`config.mk`:
```
export PLATFORM = asap7
export DESIGN_NAME = alu_exec_stage_flat
export DESIGN_NICKNAME = d
export VERILOG_FILES = /design/src/rtl/alu_exec_stage_if.sv /design/src/rtl/alu_exec_stage.sv /design/src/flat_wrapper.sv
export SDC_FILE = /design/constraint.sdc
export NUM_CORES = 1
export LEC_CHECK = 0
export ABC_AREA = 1
export BUFFER_PORTS_ARGS = -buffer_cell BUFx2_ASAP7_75t_R
export CORE_MARGIN = 0.75
export CORE_UTILIZATION = 45
export CORNER = TC
export DETAILED_ROUTE_END_ITERATION = 6
export HOLD_SLACK_MARGIN = 12.0
export PLACE_DENSITY = 0.78
export SLEW_MARGIN = 5
export SYNTH_ARGS = -nofsm -noshare
export SYNTH_HDL_FRONTEND = slang
export SYNTH_SLANG_ARGS = --single-unit
```
`constraint.sdc`:
```
# times in ps, capacitances in fF
create_clock -name clock -period 220 [get_ports clock]
set_input_delay 44 -clock clock [delete_from_list [all_inputs] [get_ports clock]]
set_output_delay 44 -clock clock [all_outputs]
set_load 5 [all_outputs]
```
`src/rtl/alu_exec_stage_if.sv`:
```
// rtl/alu_exec_stage_if.sv - request handshake and single-port memory bus of the ALU execute stage
//
// Request side (requester -> stage):
//   req_valid, req_op[3:0], req_source[15:0], req_dst_addr[15:0], req_store
//   req_ready (stage -> requester)
// Memory side (stage -> memory):
//   mem_addr[15:0], mem_read, mem_write, mem_wdata[15:0]
//   mem_rdata[15:0] (memory -> stage, valid the cycle after mem_read)
// Modports: slave = the execute stage, master = requester plus memory.

interface alu_exec_stage_if;
  logic        req_valid;
  logic        req_ready;
  logic [3:0]  req_op;
  logic [15:0] req_source;
  logic [15:0] req_dst_addr;
  logic        req_store;

  logic [15:0] mem_addr;
  logic        mem_read;
  logic        mem_write;
  logic [15:0] mem_wdata;
  logic [15:0] mem_rdata;

  modport slave (
    input  req_valid, req_op, req_source, req_dst_addr, req_store, mem_rdata,
    output req_ready, mem_addr, mem_read, mem_write, mem_wdata
  );

  modport master (
    output req_valid, req_op, req_source, req_dst_addr, req_store, mem_rdata,
    input  req_ready, mem_addr, mem_read, mem_write, mem_wdata
  );
endinterface

```
`src/rtl/alu_exec_stage.sv`:
```
// rtl/alu_exec_stage.sv - multi-cycle ALU execute stage with memory operand fetch and write-back
//
// Ports:
//   clock, reset           rising-edge clock, synchronous active-high reset
//   bus (slave)            request handshake and single-port memory request
//   alu_source/destination/op/flags  combinational operands to an external ALU (0 outside EXEC)
//   alu_result, alu_flags_in, alu_write_flags  combinational results from the external ALU
//   flags_wr_en, flags_wr_data  external load of the flags register
//   flags                  architectural flags register
//   done                   one-cycle retirement pulse
// Parameter FAST_UNARY: when nonzero, source-only op codes skip the destination read.

module alu_exec_stage #(
  parameter int unsigned FAST_UNARY = 1
) (
  input  logic                   clock,
  input  logic                   reset,
  alu_exec_stage_if.slave        bus,
  output logic [15:0]            alu_source,
  output logic [15:0]            alu_destination,
  output logic [3:0]             alu_op,
  output logic [15:0]            alu_flags,
  input  logic [15:0]            alu_result,
  input  logic [15:0]            alu_flags_in,
  input  logic                   alu_write_flags,
  input  logic                   flags_wr_en,
  input  logic [15:0]            flags_wr_data,
  output logic [15:0]            flags,
  output logic                   done
);

  typedef enum logic [2:0] {
    IDLE  = 3'd0,
    READ  = 3'd1,
    WAIT  = 3'd2,
    EXEC  = 3'd3,
    WRITE = 3'd4
  } state_t;

  state_t      state;
  state_t      state_nxt;

  logic [3:0]  op_q;
  logic [15:0] src_q;
  logic [15:0] dst_addr_q;
  logic        store_q;
  logic [15:0] dst_q;
  logic [15:0] res_q;
  logic [15:0] flags_q;

  logic        accept;
  logic        skip_read;

  // Op codes whose result depends on the source operand only.
  function automatic logic is_unary(input logic [3:0] op);
    case (op)
      4'd0, 4'd4, 4'd7, 4'd8, 4'd9: is_unary = 1'b1;
      default:                      is_unary = 1'b0;
    endcase
  endfunction

  assign accept    = bus.req_valid && (state == IDLE);
  assign skip_read = (FAST_UNARY != 0) && is_unary(bus.req_op);
  assign flags     = flags_q;

  always_ff @(posedge clock) begin
    if (reset) begin
      state      <= IDLE;
      op_q       <= '0;
      src_q      <= '0;
      dst_addr_q <= '0;
      store_q    <= 1'b0;
      dst_q      <= '0;
      res_q      <= '0;
      flags_q    <= '0;
    end else begin
      state <= state_nxt;

      if (accept) begin
        op_q       <= bus.req_op;
        src_q      <= bus.req_source;
        dst_addr_q <= bus.req_dst_addr;
        store_q    <= bus.req_store;
        // Fast-path ops never fetch, so their destination operand is zero;
        // the full path overwrites this in WAIT.
        dst_q      <= '0;
      end

      if (state == WAIT) begin
        dst_q <= bus.mem_rdata;
      end

      if (state == EXEC) begin
        res_q <= alu_result;
      end

      // The ALU update outranks a coincident external load.
      if ((state == EXEC) && alu_write_flags) begin
        flags_q <= alu_flags_in;
      end else if (flags_wr_en) begin
        flags_q <= flags_wr_data;
      end
    end
  end

  always_comb begin
    state_nxt       = state;
    bus.req_ready   = 1'b0;
    bus.mem_addr    = '0;
    bus.mem_read    = 1'b0;
    bus.mem_write   = 1'b0;
    bus.mem_wdata   = '0;
    alu_source      = '0;
    alu_destination = '0;
    alu_op          = '0;
    alu_flags       = '0;
    done            = 1'b0;

    case (state)
      IDLE: begin
        bus.req_ready = 1'b1;
        if (bus.req_valid) begin
          state_nxt = skip_read ? EXEC : READ;
        end
      end

      READ: begin
        bus.mem_read = 1'b1;
        bus.mem_addr = dst_addr_q;
        state_nxt    = WAIT;
      end

      WAIT: begin
        state_nxt = EXEC;
      end

      EXEC: begin
        alu_source      = src_q;
        alu_destination = dst_q;
        alu_op          = op_q;
        alu_flags       = flags_q;
        state_nxt       = WRITE;
      end

      WRITE: begin
        // A reset arriving in the retire cycle suppresses the write and the pulse.
        done = !reset;
        if (store_q && !reset) begin
          bus.mem_write = 1'b1;
          bus.mem_addr  = dst_addr_q;
          bus.mem_wdata = res_q;
        end
        state_nxt = IDLE;
      end

      default: begin
        state_nxt = IDLE;
      end
    endcase
  end

endmodule

```
`src/flat_wrapper.sv`:
```
// flat-port wrapper written by rule: the top's interface ports become plain ports
module alu_exec_stage_flat 
#(
  parameter int unsigned FAST_UNARY = 1
)
  (clock, reset, alu_source, alu_destination, alu_op, alu_flags, alu_result, alu_flags_in, alu_write_flags, flags_wr_en, flags_wr_data, flags, done, bus_req_valid, bus_req_op, bus_req_source, bus_req_dst_addr, bus_req_store, bus_mem_rdata, bus_req_ready, bus_mem_addr, bus_mem_read, bus_mem_write, bus_mem_wdata);
  alu_exec_stage_if bus_i ();
  input  logic clock;
  input  logic reset;
  output logic [15:0] alu_source;
  output logic [15:0] alu_destination;
  output logic [3:0] alu_op;
  output logic [15:0] alu_flags;
  input  logic [15:0] alu_result;
  input  logic [15:0] alu_flags_in;
  input  logic alu_write_flags;
  input  logic flags_wr_en;
  input  logic [15:0] flags_wr_data;
  output logic [15:0] flags;
  output logic done;
  input wire logic [$bits(bus_i.req_valid)-1:0] bus_req_valid;
  input wire logic [$bits(bus_i.req_op)-1:0] bus_req_op;
  input wire logic [$bits(bus_i.req_source)-1:0] bus_req_source;
  input wire logic [$bits(bus_i.req_dst_addr)-1:0] bus_req_dst_addr;
  input wire logic [$bits(bus_i.req_store)-1:0] bus_req_store;
  input wire logic [$bits(bus_i.mem_rdata)-1:0] bus_mem_rdata;
  output wire logic [$bits(bus_i.req_ready)-1:0] bus_req_ready;
  output wire logic [$bits(bus_i.mem_addr)-1:0] bus_mem_addr;
  output wire logic [$bits(bus_i.mem_read)-1:0] bus_mem_read;
  output wire logic [$bits(bus_i.mem_write)-1:0] bus_mem_write;
  output wire logic [$bits(bus_i.mem_wdata)-1:0] bus_mem_wdata;
  assign bus_i.req_valid = bus_req_valid;
  assign bus_i.req_op = bus_req_op;
  assign bus_i.req_source = bus_req_source;
  assign bus_i.req_dst_addr = bus_req_dst_addr;
  assign bus_i.req_store = bus_req_store;
  assign bus_i.mem_rdata = bus_mem_rdata;
  assign bus_req_ready = bus_i.req_ready;
  assign bus_mem_addr = bus_i.mem_addr;
  assign bus_mem_read = bus_i.mem_read;
  assign bus_mem_write = bus_i.mem_write;
  assign bus_mem_wdata = bus_i.mem_wdata;
  alu_exec_stage #(.FAST_UNARY(FAST_UNARY)) u_core (.clock(clock), .reset(reset), .bus(bus_i), .alu_source(alu_source), .alu_destination(alu_destination), .alu_op(alu_op), .alu_flags(alu_flags), .alu_result(alu_result), .alu_flags_in(alu_flags_in), .alu_write_flags(alu_write_flags), .flags_wr_en(flags_wr_en), .flags_wr_data(flags_wr_data), .flags(flags), .done(done));
endmodule
```
`asap7_excerpts/config.mk`:
```
# Excerpt of asap7/config.mk
# A value set with ?= is a default, which the design's own settings replace.
export DONT_USE_CELLS          = *x1p*_ASAP7* *xp*_ASAP7*
export DONT_USE_CELLS          += SDF* ICG*
export MIN_ROUTING_LAYER       ?= M2
export MIN_CLK_ROUTING_LAYER   ?= M4
export MAX_ROUTING_LAYER       ?= M7
```
`asap7_excerpts/tech.lef`:
```
# Excerpt of asap7/lef/asap7_tech_1x_201209.lef
LAYER M2
  TYPE ROUTING ;
  DIRECTION HORIZONTAL ;
  WIDTH 0.018 ;
  PITCH 0.045 0.036 ;
END M2
LAYER M3
  TYPE ROUTING ;
  DIRECTION VERTICAL ;
  PITCH 0.036 ;
  WIDTH 0.018 ;
END M3
LAYER M4
  TYPE ROUTING ;
  DIRECTION HORIZONTAL ;
  PITCH 0.048 ;
  WIDTH 0.024 ;
END M4
LAYER M5
  TYPE ROUTING ;
  DIRECTION VERTICAL ;
  PITCH 0.048 ;
  WIDTH 0.024 ;
END M5
LAYER M6
  TYPE ROUTING ;
  DIRECTION HORIZONTAL ;
  PITCH 0.064 ;
  WIDTH 0.032 ;
END M6
LAYER M7
  TYPE ROUTING ;
  DIRECTION VERTICAL ;
  PITCH 0.064 ;
  WIDTH 0.032 ;
  TYPE ROUTING ;
  DIRECTION VERTICAL ;
END M7
# Excerpt of asap7/lef/asap7sc7p5t_28_R_1x_220121a.lef
SITE asap7sc7p5t
  CLASS CORE ;
  SIZE 0.054 BY 0.270 ;
END asap7sc7p5t
```
`asap7_excerpts/setRC.tcl`:
```
# Excerpt of asap7/setRC.tcl
# kohm/um and fF/um, for estimates until the routed wires are extracted.
set_layer_rc -layer M2 -resistance 4.62311E-02 -capacitance 1.84542E-01
set_layer_rc -layer M3 -resistance 3.63251E-02 -capacitance 1.53955E-01
set_layer_rc -layer M4 -resistance 2.03083E-02 -capacitance 1.89434E-01
set_layer_rc -layer M5 -resistance 1.93005E-02 -capacitance 1.71593E-01
set_layer_rc -layer M6 -resistance 1.18619E-02 -capacitance 1.76146E-01
set_layer_rc -layer M7 -resistance 1.25311E-02 -capacitance 1.47030E-01
set_wire_rc -signal -resistance 3.23151E-02 -capacitance 1.73323E-01
set_wire_rc -clock -resistance 5.13971E-02 -capacitance 1.44549E-01
```
`asap7_excerpts/cells.lib`:
```
/* An excerpt, not the whole library; the values are those that the flow read. It holds, for a
   selection of cell families, the type with the most total area after synthesis (run 1). Some cells
   of the worst setup path after synthesis (run 1) are included. Delay tables are given for some
   arcs of that path, cut to the rows and columns near its slews and loads. Further tables are
   examples, with their first few index points only. Units and nominal conditions, the same in each
   file, are given once. Other cells, attributes and tables are omitted. */
/* asap7/lib/NLDM/asap7sc7p5t_AO_RVT_TT_nldm_211120.lib.gz */
library (asap7sc7p5t_AO_RVT_TT_nldm_211120) {
  delay_model : table_lookup;
  capacitive_load_unit (1,ff);
  leakage_power_unit : "1pW";
  time_unit : "1ps";
  voltage_unit : "1V";
  input_threshold_pct_fall : 50;
  input_threshold_pct_rise : 50;
  nom_temperature : 25;
  nom_voltage : 0.7;
  output_threshold_pct_fall : 50;
  output_threshold_pct_rise : 50;
  slew_lower_threshold_pct_fall : 10;
  slew_lower_threshold_pct_rise : 10;
  slew_upper_threshold_pct_fall : 90;
  slew_upper_threshold_pct_rise : 90;
  operating_conditions (PVT_0P7V_25C) {
    process : 1;
    temperature : 25;
    voltage : 0.7;
  }
  lu_table_template (delay_template_7x7_x1) {
    variable_1 : input_net_transition;
    variable_2 : total_output_net_capacitance;
  }
  power_lut_template (power_template_7x7_x1) {
    variable_1 : input_transition_time;
    variable_2 : total_output_net_capacitance;
  }
  cell (AOI21x1_ASAP7_75t_R) {
    area : 0.11664;
    leakage_power () {
      value : 126.959;
    }
    pin (Y) {
      direction : output;
      function : "(!A1 * !B) + (!A2 * !B)";
      max_capacitance : 23.04;
      timing () {
        related_pin : "A1";
        timing_sense : negative_unate;
        timing_type : combinational;
        cell_rise (delay_template_7x7_x1) {
          index_1 ("20, 40, 80, 160");
          index_2 ("2.88, 5.76");
          values ( \
            "22.2574, 33.635", \
            "27.066, 38.7575", \
            "34.1031, 48.176", \
            "44.1674, 61.6613" \
          );
        }
      }
      internal_power () {
        related_pin : "B";
        when : "(!A1 * !A2)";
        rise_power (power_template_7x7_x1) {
          index_1 ("5, 10");
          index_2 ("0.36, 0.72, 1.44");
          values ( \
            "0.253657, 0.257604, 0.26242", \
            "0.247912, 0.252821, 0.257262" \
          );
        }
      }
    }
    pin (A1) {
      direction : input;
      capacitance : 1.11252;
    }
    pin (A2) {
      direction : input;
      capacitance : 0.963289;
    }
    pin (B) {
      direction : input;
      capacitance : 1.13437;
    }
  }
}
/* asap7/lib/NLDM/asap7sc7p5t_INVBUF_RVT_TT_nldm_220122.lib.gz */
library (asap7sc7p5t_INVBUF_RVT_TT_nldm_211120) {
  lu_table_template (delay_template_7x7_x1) {
    variable_1 : input_net_transition;
    variable_2 : total_output_net_capacitance;
  }
  cell (BUFx6f_ASAP7_75t_R) {
    area : 0.1458;
    pin (Y) {
      direction : output;
      function : "A";
      max_capacitance : 184.32;
      timing () {
        related_pin : "A";
        timing_sense : positive_unate;
        timing_type : combinational;
        cell_fall (delay_template_7x7_x1) {
          index_1 ("10, 20, 40, 80");
          index_2 ("5.76, 11.52");
          values ( \
            "19.9362, 23.7036", \
            "23.4789, 27.2467", \
            "29.6023, 33.501", \
            "38.1133, 42.1747" \
          );
        }
      }
    }
    pin (A) {
      direction : input;
      capacitance : 1.20287;
    }
  }
}
/* asap7/lib/NLDM/asap7sc7p5t_OA_RVT_TT_nldm_211120.lib.gz */
library (asap7sc7p5t_OA_RVT_TT_nldm_211120) {
  cell (OAI21x1_ASAP7_75t_R) {
    area : 0.11664;
    leakage_power () {
      value : 140.085;
    }
    pin (Y) {
      direction : output;
      function : "(!A1 * !A2) + (!B)";
      max_capacitance : 46.08;
    }
    pin (A1) {
      direction : input;
      capacitance : 1.1124;
    }
    pin (A2) {
      direction : input;
      capacitance : 0.952497;
    }
    pin (B) {
      direction : input;
      capacitance : 1.25069;
    }
  }
}
/* asap7/lib/NLDM/asap7sc7p5t_SEQ_RVT_TT_nldm_220123.lib */
library (asap7sc7p5t_SEQ_RVT_TT_nldm_220123) {
  lu_table_template (delay_template_7x7) {
    variable_1 : input_net_transition;
    variable_2 : total_output_net_capacitance;
  }
  power_lut_template (passive_power_template_7x1) {
    variable_1 : input_transition_time;
  }
  cell (DFFHQNx1_ASAP7_75t_R) {
    area : 0.2916;
    leakage_power () {
      value : 229.737;
    }
    pin (QN) {
      direction : output;
      function : "IQN";
      max_capacitance : 46.08;
      timing () {
        related_pin : "CLK";
        timing_sense : non_unate;
        timing_type : rising_edge;
        cell_fall (delay_template_7x7) {
          index_1 ("5, 10");
          index_2 ("0.72, 1.44");
          values ( \
            "45.3965, 50.6291", \
            "47.1353, 52.3665" \
          );
        }
      }
    }
    pin (CLK) {
      direction : input;
      capacitance : 0.474736;
      internal_power () {
        when : "(!D * !QN)";
        fall_power (passive_power_template_7x1) {
          index_1 ("5, 10");
          values ( \
            "0.573837, 0.570405" \
          );
        }
      }
    }
    pin (D) {
      direction : input;
      capacitance : 0.558822;
    }
    ff (IQN,IQNN) {
      clocked_on : "CLK";
      next_state : "!D";
    }
  }
}
/* asap7/lib/NLDM/asap7sc7p5t_SIMPLE_RVT_TT_nldm_211120.lib.gz */
library (asap7sc7p5t_SIMPLE_RVT_TT_nldm_211120) {
  lu_table_template (delay_template_7x7_x1) {
    variable_1 : input_net_transition;
    variable_2 : total_output_net_capacitance;
  }
  cell (AND3x2_ASAP7_75t_R) {
    area : 0.10206;
    pin (Y) {
      direction : output;
      function : "(A * B * C)";
      max_capacitance : 92.16;
      timing () {
        related_pin : "A";
        timing_sense : positive_unate;
        timing_type : combinational;
        cell_rise (delay_template_7x7_x1) {
          index_1 ("5, 10, 20");
          index_2 ("5.76, 11.52");
          values ( \
            "38.1513, 50.4674", \
            "39.611, 51.8235", \
            "42.2934, 54.6271" \
          );
        }
      }
    }
    pin (A) {
      direction : input;
      capacitance : 0.590458;
    }
    pin (B) {
      direction : input;
      capacitance : 0.550805;
    }
    pin (C) {
      direction : input;
      capacitance : 0.584114;
    }
  }
  cell (NOR2x1_ASAP7_75t_R) {
    area : 0.08748;
    leakage_power () {
      value : 82.0628;
    }
    pin (Y) {
      direction : output;
      function : "(!A * !B)";
      max_capacitance : 46.08;
    }
    pin (A) {
      direction : input;
      capacitance : 1.00136;
    }
    pin (B) {
      direction : input;
      capacitance : 1.01718;
    }
  }
}
```
Word level (Yosys, flattened, before mapping)
Cells that the tools add are included.

Register bits after elaboration: 88. Latch bits: 0. Memory bits (writable): 0. Bits in read-only memories: 0. Input port bits: 106. Output and inout port bits: 104. Word-level logic and storage cells: 47. Memories: 0.

Add/sub/neg operators: 0. Multipliers: 0. Divide/modulo/power cells: 0. Order comparisons: 0. Eq/ne operators: 9. Shift operators: 0. Muxes and demuxes: 21. Bitwise logic cells: 0. Reductions and logical operators: 9.

Operator list (count): two-way mux 16 bit (10); one-hot mux 16 bit (2 select lines) (1); one-hot mux 3 bit (4 select lines) (1); == test 4 x 3 -> 1 bit (second input constant) (2); == test 4 bit (second input constant) (2); == test 3 x 2 -> 1 bit (second input constant) (2); two-way mux 1 bit (6); OR reduction 5 bit (1); zero test 4 bit (1); two-way mux 4 bit (1); nonzero test 2 bit (2); == test 3 x 1 -> 1 bit (second input constant) (1); == test 3 bit (second input constant) (1); logical AND 1 bit (3); zero test 3 bit (1); two-way mux 3 bit (1); two-way mux 2 bit (1); != test 2 bit (second input constant) (1); zero test 1 bit (1).

Longest topological paths before layout
Gate-level depths: netlist (run 1).

Depth after elaboration: 6. Gate-level depth with buffers: 8.

Least setup slack after synthesis (run 1)
Ideal clock, no wire load.

Path kind: reg-to-output. Start: reg u_core.state[0]. End: out bus_mem_addr[10]. Arrival time: 229.5 ps. Required time: 176.0 ps. Slack: -53.5 ps. Stages on the path, launching flop included: 7. Cell sequence: DFFHQNx1 > BUFx6f > INVx1 > AND3x2 > INVx2 > BUFx2 > AOI21x1.

Cells in the longest elaborated chain, start to end: 2.

RTL lines: start: declaration (RTL line alu_exec_stage.sv:40) `state_t state;`; start signal: assignment (RTL line alu_exec_stage.sv:77) `state <= state_nxt;`; == test 3 bit or == test 3 x 1 -> 1 bit (tied branches) (RTL line alu_exec_stage.sv:119) `case (state)`; one-hot mux 16 bit (2 select lines) * (RTL line alu_exec_stage.sv:119); end: declaration (RTL line flat_wrapper.sv:28) `output wire logic [$bits(bus_i.mem_addr)-1:0] bus_mem_addr;`.

Mark *: on every way between the ends. The rest lies on a longest branch, timed or not.

Final worst setup path (run 1)
Start: reg u_core.state[0]. End: out alu_source[8].

Cells in the longest elaborated chain, start to end: 2.

RTL lines: == test 3 x 2 -> 1 bit (RTL line alu_exec_stage.sv:119); two-way mux 16 bit (RTL line alu_exec_stage.sv:119); end: declaration (RTL line flat_wrapper.sv:10) `output logic [15:0] alu_source;`.

Every way passes these cells.

Cells and area after synthesis (run 1), for the excerpt's cell types
Instances and area: DFFHQNx1 (count 88, area of all instances 25.661 um^2); AOI21x1 (count 108, area of all instances 12.597 um^2); NOR2x1 (count 91, area of all instances 7.961 um^2); OAI21x1 (count 67, area of all instances 7.815 um^2); BUFx6f (count 11, area of all instances 1.604 um^2); AND3x2 (count 1, area of all instances 0.102 um^2); other types (18) (count 166, area of all instances 13.705 um^2); total (count 532, area of all instances 69.445 um^2).

Worst setup path after synthesis (run 1), arc by arc
Ideal clock, no wire load.

Path kind: reg-to-output. Clock arrival at the launching flip-flop: 0.0 ps.

Arcs: DFFHQNx1 (timing arc CLK -> QN, edges rise -> fall, input slew 0.0 ps, load 1.20 fF, arc delay 47.2 ps, arrival at the output 47.2 ps); BUFx6f (timing arc A -> Y, edges fall -> fall, input slew 22.9 ps, load 8.79 fF, arc delay 26.4 ps, arrival at the output 73.5 ps); INVx1 (timing arc A -> Y, edges fall -> rise, input slew 14.9 ps, load 0.59 fF, arc delay 9.5 ps, arrival at the output 83.0 ps); AND3x2 (timing arc A -> Y, edges rise -> rise, input slew 10.2 ps, load 6.19 fF, arc delay 40.6 ps, arrival at the output 123.6 ps); INVx2 (timing arc A -> Y, edges rise -> fall, input slew 35.1 ps, load 7.21 fF, arc delay 25.3 ps, arrival at the output 148.9 ps); BUFx2 (timing arc A -> Y, edges fall -> fall, input slew 30.6 ps, load 11.13 fF, arc delay 44.7 ps, arrival at the output 193.6 ps); AOI21x1 (timing arc A1 -> Y, edges fall -> rise, input slew 41.4 ps, load 5.00 fF, arc delay 36.0 ps, arrival at the output 229.5 ps).

Arrival time: 229.5 ps. Required time: 176.0 ps. Slack: -53.5 ps.

==> results of run 1 <==
-- flip-flops by register name, indices dropped and copies added, names as in the netlist --
name and cells:
u_core.flags 16, u_core.op_q 4, u_core.dst_q 16, u_core.src_q 16, u_core.res_q 16, u_core.state 3
u_core.dst_addr_q 16, u_core.store_q 1
-- worst paths after layout --
path	cells past startpoint	end	slack, ps	startpoint
setup / recovery	6	alu_source[8]	-105	u_core.state[0]
hold / removal	4	u_core.flags[10]	16	alu_flags_in[10]
setup reg to reg	10	u_core.src_q[4]	-57	u_core.state[0]
hold reg to reg	1	u_core.store_q	53	u_core.store_q
-- placed cells by master, fill, tap and decap left out, types with 2 or more instances in the layout --
cell,count
AND4x2,2
AO21x1,6
AOI21x1,108
BUFx12f,20
BUFx2,222
BUFx3,97
BUFx4,9
BUFx4f,7
BUFx6f,94
DFFHQNx1,88
INVx1,41
INVx2,12
INVx3,4
NAND2x1,29
NAND2x2,7
NAND3x1,10
NOR2x1,35
NOR2x2,59
OA21x2,17
OAI21x1,67
-- cells by family (layout without fill, tap and decap cells) --
group | count (synthesis) | after routing | share of synthesized area [%]
flip-flops | 88 | 88 | 37.0
AND/OR/NAND/NOR | 145 | 146 | 20.3
AO/OA/AOI/OAI | 199 | 199 | 32.9
buffers and inverters | 100 | 510 | 9.85
-- area by class of cell --
| type | instances | area [um2] |
|---|---|---|
| inverter | 56 | 2.73 |
| fill | 562 | 32.3 |
| clock buffer | 12 | 1.68 |
| sequential | 88 | 25.7 |
| tap | 90 | 2.62 |
| timing repair buffer | 439 | 44.3 |
| multi-input combinational | 345 | 40.7 |
| clock inverter | 3 | 0.248 |
-- power by group --
group | leakage, uW | internal (uW) | switching [uW] | total (uW)
logic | 0.110 | 254 | 247 | 501
registers | 0.0197 | 537 | 48.7 | 586
clock network | 0.00252 | 153 | 168 | 321
total | 0.132 | 944 | 464 | 1410
-- worst reg2reg max path, delay by kind of cell, from the launching register on --
kind / cells / stage delay, ps
compound gates: 2 / 30
buf+inv: 5 / 120
flops: 1 / 72
simple gates: 3 / 41
-- what timing repair did --
item | 4_1_cts | 5_1_grt
gates cloned | 11 | 4
pin swaps | 4 | 8
setup buffers | 38 | 16
endpoints found under the hold margin | 80 | 30
resized for setup | 254 | 77
endpoints found under the setup margin | 174 | 191
hold buffers | 86 | 30
-- metal layers --
layer  global-route usage (%)  share of wire, %
M6                          0                 0
M7                          0                 0
M3                       25.3                52
M2                       24.3                32
M4                       4.35                11
M5                       4.64               4.9
-- per-stage QoR --
step | instance area [um2] | std cells | setup TNS, ps
final | 118 | 1033 | -11670
after global placement | 91.9 | 837 | -3624
after detailed placement | 91.9 | 837 | -3913
after CTS | 112 | 987 | -10249
after global routing | 118 | 1033 | -13376
after floorplan | 74.0 | 532 | -2699
==> metrics, run 1 <==
yosys warns=1; leading area contributor after synthesis=DFFHQNx1; setup ws final=-105 ps; normalized max-slew margin=37.2%; vias in the first global route=6,342; Min Hold Slack=15.8 ps; syn nets=638; first-pass GRT wire length=3000 um; Yosys cell types=24; CP startpoint kind=flip-flop; Num CTS Buffers=9; asr flop ratio synth=0%; Via density=6.24; nets=1,045; CP Cell Sequence=NOR2x2 > NAND2x2 > BUFx6f > BUFx12f > NOR2x2 > BUFx6f; CP Max Fanout=8; pwr dens=11,900 mW/mm2; FP Rows=45; Syn Area/Cell=0.131 um2; Pins Over Slew Limit=0; largest net degree at the start of global routing=45; crit share post-route=148%; CP required=176 ps; layout cell share with drive strength beyond 1=59.1%; Clock Pin Slew Worst Setup and Hold Paths=28 ps; violated checks=setup timing; total die area=194 um2; RSZ-0062 raised after global routing=true; CORE AREA=150 um2; final core utilization=78.5%; Max-cap violations=0; Crit Path Class=flip-flop to primary output; fin crit period=325 ps; gr ovfl total=0; total wire length=2020 um; Seq cells post-synth=88; total power=1410 uW; port buffer count=209; pre-CTS setup slack=-32.5 ps; Seq/Total Area, Yosys=37.0%; GRT Total Usage=12.1%; Synth area leaders=DFFHQNx1 37%, AOI21x1 18%, NOR2x1 11%, OAI21x1 11%, NAND2x1 3.8%; io pins=210; Pleak=0.132 uW; synthesized instance count=532; clock skew=4.38 ps; Die Width=13.9 um; DRT iter0 DRCs=79; CP top delay family=flip-flops; Synth top cells by count=108 x AOI21x1, 91 x NOR2x1, 88 x DFFHQNx1, 67 x OAI21x1, 53 x INVx1; DRC=0; drt first pass iters=3; worst min path class=input pin to flip-flop; slowest stage delay, CP=74 ps; Inserted Diodes=0; status=finished, violations left; Clock Sinks=88; critical path's slowest cell=DFFHQNx1; M4 routed WL=218 um; slew at the pin closest to its max-slew limit=201 ps; Synth Flop Type=DFFHQNx1; endpoint class of the critical path=primary output; post-synthesis cell area=69.4 um2; Max IR drop VDD=3.97 mV; WP buf/inv=3; M3 wire len=1060 um; Root Buffer=BUFx4; CTS H-tree depth=3; Placer Congestion=0.566; post-detail-place hpwl=1220 um; Final Hold Viols=0; share of the synthesized area in the top cell type=37.0%; initial core utilization=46.2%; Final ANT Viol Nets=0; M2 wire length=643 um; wire per inst=1.95 um; Die Ht=13.9 um; most numerous cell in the Yosys netlist=AOI21x1; clock network latency to the later pin of the worst-skew pair=65 ps; Fmax=3080 MHz; Setup Viol. Count Final=175; Vias=6,446; Area Growth Syn to Fin=69.8%; Max clock buf depth=2; CTS tree=built; Worst EP arrival=281 ps
(Power assumes the default switching activity.)
==> run 2, diff against run 1 <==
CORE_MARGIN = 1   (was 0.75)
==> metrics, run 2 (synthesis results as in run 1) <==
Max IR drop VDD=3.64 mV (-8.1%); Setup Viol. Count Final=175 (unchanged); Worst EP arrival=279 ps (-2 ps); first-pass GRT wire length=2980 um (-0.70%); worst min path class=input pin to flip-flop; post-detail-place hpwl=1250 um (+2.3%); r2r worst-path depth=10 (unchanged); endpoint class of the critical path=primary output; nets=1,018 (-2.6%); commonest non-fill, non-tap cell in the layout=BUFx2; Final Hold Viols=0 (unchanged); total wire length=1960 um (-2.9%); Critical R2R Capture=u_core.flags[10]; setup ws final=-103 ps (+2.30 ps); CP Max Fanout=18 (+10); RSZ-0062 raised after global routing=true; pwr dens=11,700 mW/mm2 (-1.6%); fin crit period=323 ps (-2.30 ps); status=finished, violations left; normalized max-slew margin=36.9% (-0.33 points); Vias=6,313 (-2.1%); port buffer count=209 (unchanged); Placer Congestion=0.576 (+1.7%); FP Rows=45 (unchanged); wire per inst=1.95 um (-0.36%); CP required=176 ps (about the same); vias in the first global route=6,149 (-3.0%); dpl cells=831 (-0.72%); commonest non-fill, non-tap cells in the layout=202 x BUFx2, 108 x AOI21x1, 95 x BUFx3, 88 x DFFHQNx1, 85 x BUFx6f; worst r2r src=u_core.state[2]; crit share post-route=147% (-1.0 points); Root Buffer=BUFx4; Pins Over Slew Limit=0 (unchanged); Filler cells=612 (+8.9%); Via density=6.27 (+0.47%); Crit Path Class=flip-flop to primary output; CTS tree=built; Inserted Diodes=0 (unchanged); clock skew=4.03 ps (-0.351 ps); Worst Hold Endpoint=u_core.src_q[8]; largest net degree at the start of global routing=45 (unchanged); Clock Pin Slew Worst Setup and Hold Paths=26 ps (-2 ps); violated checks=setup timing; Worst Hold Launch=bus_req_source[8]; drt first pass iters=4 (+1); io pins=210 (unchanged); slew at the pin closest to its max-slew limit=202 ps (+1.06 ps); Die Ht=14.4 um (+3.6%); Area Growth Syn to Fin=67.8%; Die Width=14.4 um (+3.6%); hold depth=4 (unchanged); DRT iter0 DRCs=116 (+47%); Fmax=3100 MHz (+0.71%); Max-cap violations=0 (unchanged); Num CTS Buffers=9 (unchanged); total die area=208 um2 (+7.3%); DRC=0 (unchanged); Clock Sinks=88 (unchanged); Final ANT Viol Nets=0 (unchanged); Reg2Reg Setup Slack=-62 ps (-5 ps); gr ovfl total=0 (unchanged); CORE AREA=150 um2 (unchanged); CTS H-tree depth=3 (unchanged); CP startpoint kind=flip-flop; setup TNS=-11,638 ps (+32.6 ps); Pleak=0.131 uW (-0.59%); layout cell share with drive strength beyond 1=57.8% (-1.3 points); clock network latency to the later pin of the worst-skew pair=64 ps (about the same); GRT Total Usage=11.0% (-1.0 points); Max clock buf depth=2 (unchanged); Non-Filler Instances=1,007 (-2.5%); initial core utilization=46.2% (unchanged)
-- run 2: cell count changes in the layout (fill, tap and decap cells not counted), moves of 2 or more --
cell,before,now
BUFx2,222,202
BUFx3,97,95
BUFx16f,0,3
BUFx6f,94,85
-- run 2: repair_timing --
item | CTS | global route
hold buffers | 84 | 10
gates cloned | 12 | 1
hold endpoints to repair | 78 | 10
endpoints found under the setup margin | 173 | 191
setup buffers | 40 | 16
gates resized for setup | 212 | 101
pin swaps | 4 | 38
-- run 2: worst max-delay path, cell delays in order (launching register included) --
cell      delay, ps
DFFHQNx1         70
INVx3            13
AND4x2           39
NAND2x2          17
BUFx12f          25
NOR2x1           15
BUFx3            25
-- run 2: how the worst max path moves through the flow --
| stage | from | to | cells after the start | slack [ps] |
|---|---|---|---|---|
| after floorplan | u_core.state[2] | bus_mem_addr[0] | 6 | -43 |
| after global placement | u_core.state[2] | alu_flags[11] | 5 | -35 |
| after detailed placement | u_core.state[2] | alu_flags[11] | 5 | -37 |
| after CTS | u_core.state[0] | alu_source[0] | 6 | -106 |
| after global routing | u_core.state[2] | bus_mem_wdata[2] | 6 | -115 |
| final | u_core.state[2] | bus_mem_wdata[3] | 6 | -103 |
-- run 2: final cells by class --
class                           count  area, um2  area share (%)
Inverter                           56       2.74            2.35
Multi-Input combinational cell    345       40.6            34.8
Clock inverter                      2      0.146           0.125
Tap cell                           90       2.62            2.25
Clock buffer                       14       1.46            1.25
Sequential cell                    88       25.7            22.0
Timing Repair Buffer              412       43.3            37.2
-- run 2: layer usage --
metal	wire, um	vias up	GRT usage, %	share of wire [%]
M7	0	-	0	0
M6	0	0	0	0
M5	115	0	4.74	5.9
M4	205	127	5.00	10
M3	988	412	22.2	50
M2	652	3296	22.0	33
M1	-	2478	-	-
-- run 2: through the flow --
step | setup WS, ps | power [uW] | cell area, um2 | utilization (%) | hold slack (ps)
floorplan | -43.1 | 858 | 74.0 | - | 48.5
global placement | -34.7 | 937 | 91.8 | 61.1 | 53.0
detailed placement | -36.6 | 942 | 91.8 | 61.1 | 54.9
CTS | -106 | 1310 | 111 | 74.0 | 13.3
global route | -115 | 1410 | 117 | 77.5 | 12.2
finish | -103 | 1370 | 117 | 77.5 | 16.2
-- run 2: report_power, final --
group	leakage (uW)	switching (uW)	internal (uW)	total, uW
combinational	0.110	245	260	505
clock	0.00188	159	118	277
sequential	0.0197	48.5	537	586
==> run 3, diff against run 2 <==
ABC_AREA = unset   (was 1)
CORE_MARGIN = unset   (was 1)
PLACE_DENSITY = 0.79   (was 0.78)
==> metrics, run 3 <==
Setup Viol. Count Final=173 (-1.1%); fin crit period=329 ps (+5.70 ps); wire per inst=2.22 um (+14%); Vias=6,341 (+0.44%); Via density=6.82 (+8.8%); power share of the clock group=26.6% (+6.4 points); clock network latency to the later pin of the worst-skew pair=65 ps (about the same); Worst Hold Endpoint=u_core.dst_q[4]; Clock Pin Slew Worst Setup and Hold Paths=26 ps (about the same); FF+latch area=25.7 um2 (+0.11%); area of the multi-input gates=35.7 um2 (-12%); violated checks=setup timing; Critical R2R Capture=u_core.src_q[7]; leading area contributor after synthesis=DFFHQNx1; syn nets=633 (-0.78%); slew at the pin closest to its max-slew limit=93.4 ps (-109 ps); Synth area leaders=DFFHQNx1 39%, OA211x2 15%, NOR2x1 7.7%, AND2x2 5.0%, OR2x2 4.9%; Pleak=0.129 uW (-2.0%); DRT iter0 DRCs=172 (+48%); FP Rows=44 (-2.2%); Filler cells=590 (-3.6%); r2r worst-path depth=10 (unchanged); Max clock buf depth=2 (unchanged); final core utilization=73.7% (-3.8 points); Max-cap violations=0 (unchanged); yosys warns=1 (unchanged); CTS tree=built; share of the synthesized area in the top cell type=38.7% (+1.8 points); gr ovfl total=0 (unchanged); Pins Over Slew Limit=0 (unchanged); pwr dens=11,900 mW/mm2 (+1.6%); Non-Filler Instances=930 (-7.6%); DRC=0 (unchanged); asr flop ratio synth=0% (unchanged); Synth top cells by count=88 x DFFHQNx1, 88 x OA211x2, 71 x INVx1, 58 x NOR2x1, 38 x AND2x2; endpoint class of the critical path=primary output; drt first pass iters=4 (unchanged); Final Hold Viols=0 (unchanged); Num CTS Buffers=9 (unchanged); largest net degree at the start of global routing=34 (-24%); commonest non-fill, non-tap cells in the layout=178 x BUFx2, 113 x BUFx6f, 88 x OA211x2, 86 x DFFHQNx1, 65 x INVx1; worst r2r src=u_core.state[0]; switching power=347 uW (-23%); CP startpoint kind=flip-flop; io pins=210 (unchanged); port buffer count=209 (unchanged); layout cell share with drive strength beyond 1=68.8% (+11 points); sw frac=27.5% (-5.6 points); Die Width=14.1 um (-2.0%); Synth Flop Type=DFFHQNx1; first-pass GRT wire length=2870 um (-3.6%); post-synthesis cell area=66.2 um2 (-4.6%); design area=106 um2 (-9.1%); combinational power share=30.2% (-6.7 points); CP required=176 ps (about the same); Reg power frac=43.2% (+0.4 points); hold depth=3 (-1); Fmax=3040 MHz (-1.7%); Placer Congestion=0.581 (+0.89%); Seq cells post-synth=88 (unchanged); normalized max-slew margin=70.8% (+34 points); vias in the first global route=5,996 (-2.5%); Max IR drop VDD=3.73 mV (+2.4%); RSZ-0062 raised after global routing=true; M4 routed WL=276 um (+35%); CP Max Fanout=6 (-12); nets=944 (-7.3%); commonest non-fill, non-tap cell in the layout=BUFx2; status=finished, violations left; Crit Path Class=flip-flop to primary output; Area Growth Syn to Fin=59.9%; Syn Area/Cell=0.126 um2 (-3.7%); Yosys cell types=29 (+21%); CORE AREA=144 um2 (-4.4%); Final ANT Viol Nets=0 (unchanged); Inserted Diodes=0 (unchanged); initial core utilization=46.1% (-0.14 points); Worst EP arrival=285 ps (+6 ps); setup ws final=-109 ps (-5.70 ps); Worst Hold Launch=bus_mem_rdata[4]; synthesized instance count=527 (-0.94%); DP Area=86.1 um2 (-6.3%); worst min path class=input pin to flip-flop; total wire length=2060 um (+5.2%); CTS H-tree depth=3 (unchanged); Seq/Total Area, Yosys=38.7% (+1.8 points); total die area=200 um2 (-4.0%); crit share post-route=149% (+2.6 points); clock skew=3.91 ps (-0.111 ps); Reg2Reg Setup Slack=-69 ps (-8 ps); post-detail-place hpwl=1270 um (+2.1%); dpl cells=809 (-2.6%); Root Buffer=BUFx4; M2 wire length=654 um (+0.31%); Clock Sinks=88 (unchanged); cell-internal power=917 uW (+0.13%); Die Ht=14.1 um (-2.0%); GRT Total Usage=11.3% (+0.28 points); M3 wire len=1030 um (+4.7%)
[run 3: changes by cell type after synthesis, moves of 15 or more]
cell | previous run | this run
AOI21x1 | 108 | 0
OR5x1 | 0 | 16
OR4x1 | 0 | 17
AND2x2 | 0 | 38
OA21x2 | 17 | 1
OAI21x1 | 67 | 0
INVx1 | 53 | 71
NOR2x1 | 91 | 58
OR2x2 | 0 | 37
NAND2x1 | 30 | 3
AO32x1 | 0 | 15
OA211x2 | 0 | 88
[run 3: worst max path at each step]
stage	start	to	slack, ps	cells past startpoint
6_report	u_core.state[0]	bus_mem_wdata[5]	-109	6
3_5_place_dp	u_core.state[0]	bus_mem_addr[14]	-37	4
2_1_floorplan	u_core.state[0]	alu_destination[10]	-22	5
4_1_cts	u_core.state[0]	alu_source[14]	-110	6
5_1_grt	u_core.state[0]	bus_mem_wdata[5]	-119	6
3_3_place_gp	u_core.state[1]	alu_destination[9]	-34	5
[run 3: cell type report]
cell class / instances / share of cell area, %
Timing Repair Buffer: 348 / 34.2
Multi-Input combinational cell: 315 / 33.7
Inverter: 76 / 3.40
Clock buffer: 15 / 1.95
Sequential cell: 88 / 24.3
Tap cell: 88 / 2.42
[run 3: power by group through the flow]
stage          logic [uW]  clock network [uW]  registers, uW
6_report              381                 336            547
3_5_place_dp          287                   0            566
2_1_floorplan         227                   0            563
5_1_grt               395                 352            548
4_1_cts               337                 337            546
3_3_place_gp          283                   0            566
[run 3: cells by family (layout without fill, tap and decap cells)]
logic type	count (synthesis)	in the layout	synth area share, %
flip-flops	88	88	38.7
buffers and inverters	127	439	12.9
AND/OR/NAND/NOR	190	193	27.6
AO/OA/AOI/OAI	122	122	20.7
[run 3: repair_timing]
item,CTS,global route
endpoints found under the setup margin,177,189
resized for setup,152,187
setup buffers,10,17
hold endpoints to repair,51,7
hold buffers,58,7
pin swaps,13,17
gates cloned,8,8
[run 3: worst max-delay path, stage by stage (launching register included)]
cell and delay (ps):
DFFHQNx2 65, BUFx6f 22, NAND2x2 9, OR4x1 52, BUFx6f 36, NOR2x2 14, BUFx6f 20
[run 3: routing by layer]
metal | track usage [%] | vias up | part of all wire, %
M7 | 0 | - | 0
M6 | 0 | 0 | 0
M5 | 4.39 | 2 | 4.8
M4 | 5.04 | 121 | 13
M3 | 23.5 | 516 | 50
M2 | 22.3 | 3282 | 32
M1 | - | 2420 | -
[run 3: through the flow]
stage / power, uW / worst slack, ps / setup TNS [ps] / hold slack, ps
final: 1260 / -109 / -12668 / 15.0
after global routing: 1300 / -119 / -13961 / 11.0
after global placement: 849 / -34.0 / -3774 / 67.7
after CTS: 1220 / -110 / -12205 / 12.3
after floorplan: 790 / -22.2 / -1484 / 51.0
after detailed placement: 853 / -37.2 / -4024 / 67.8
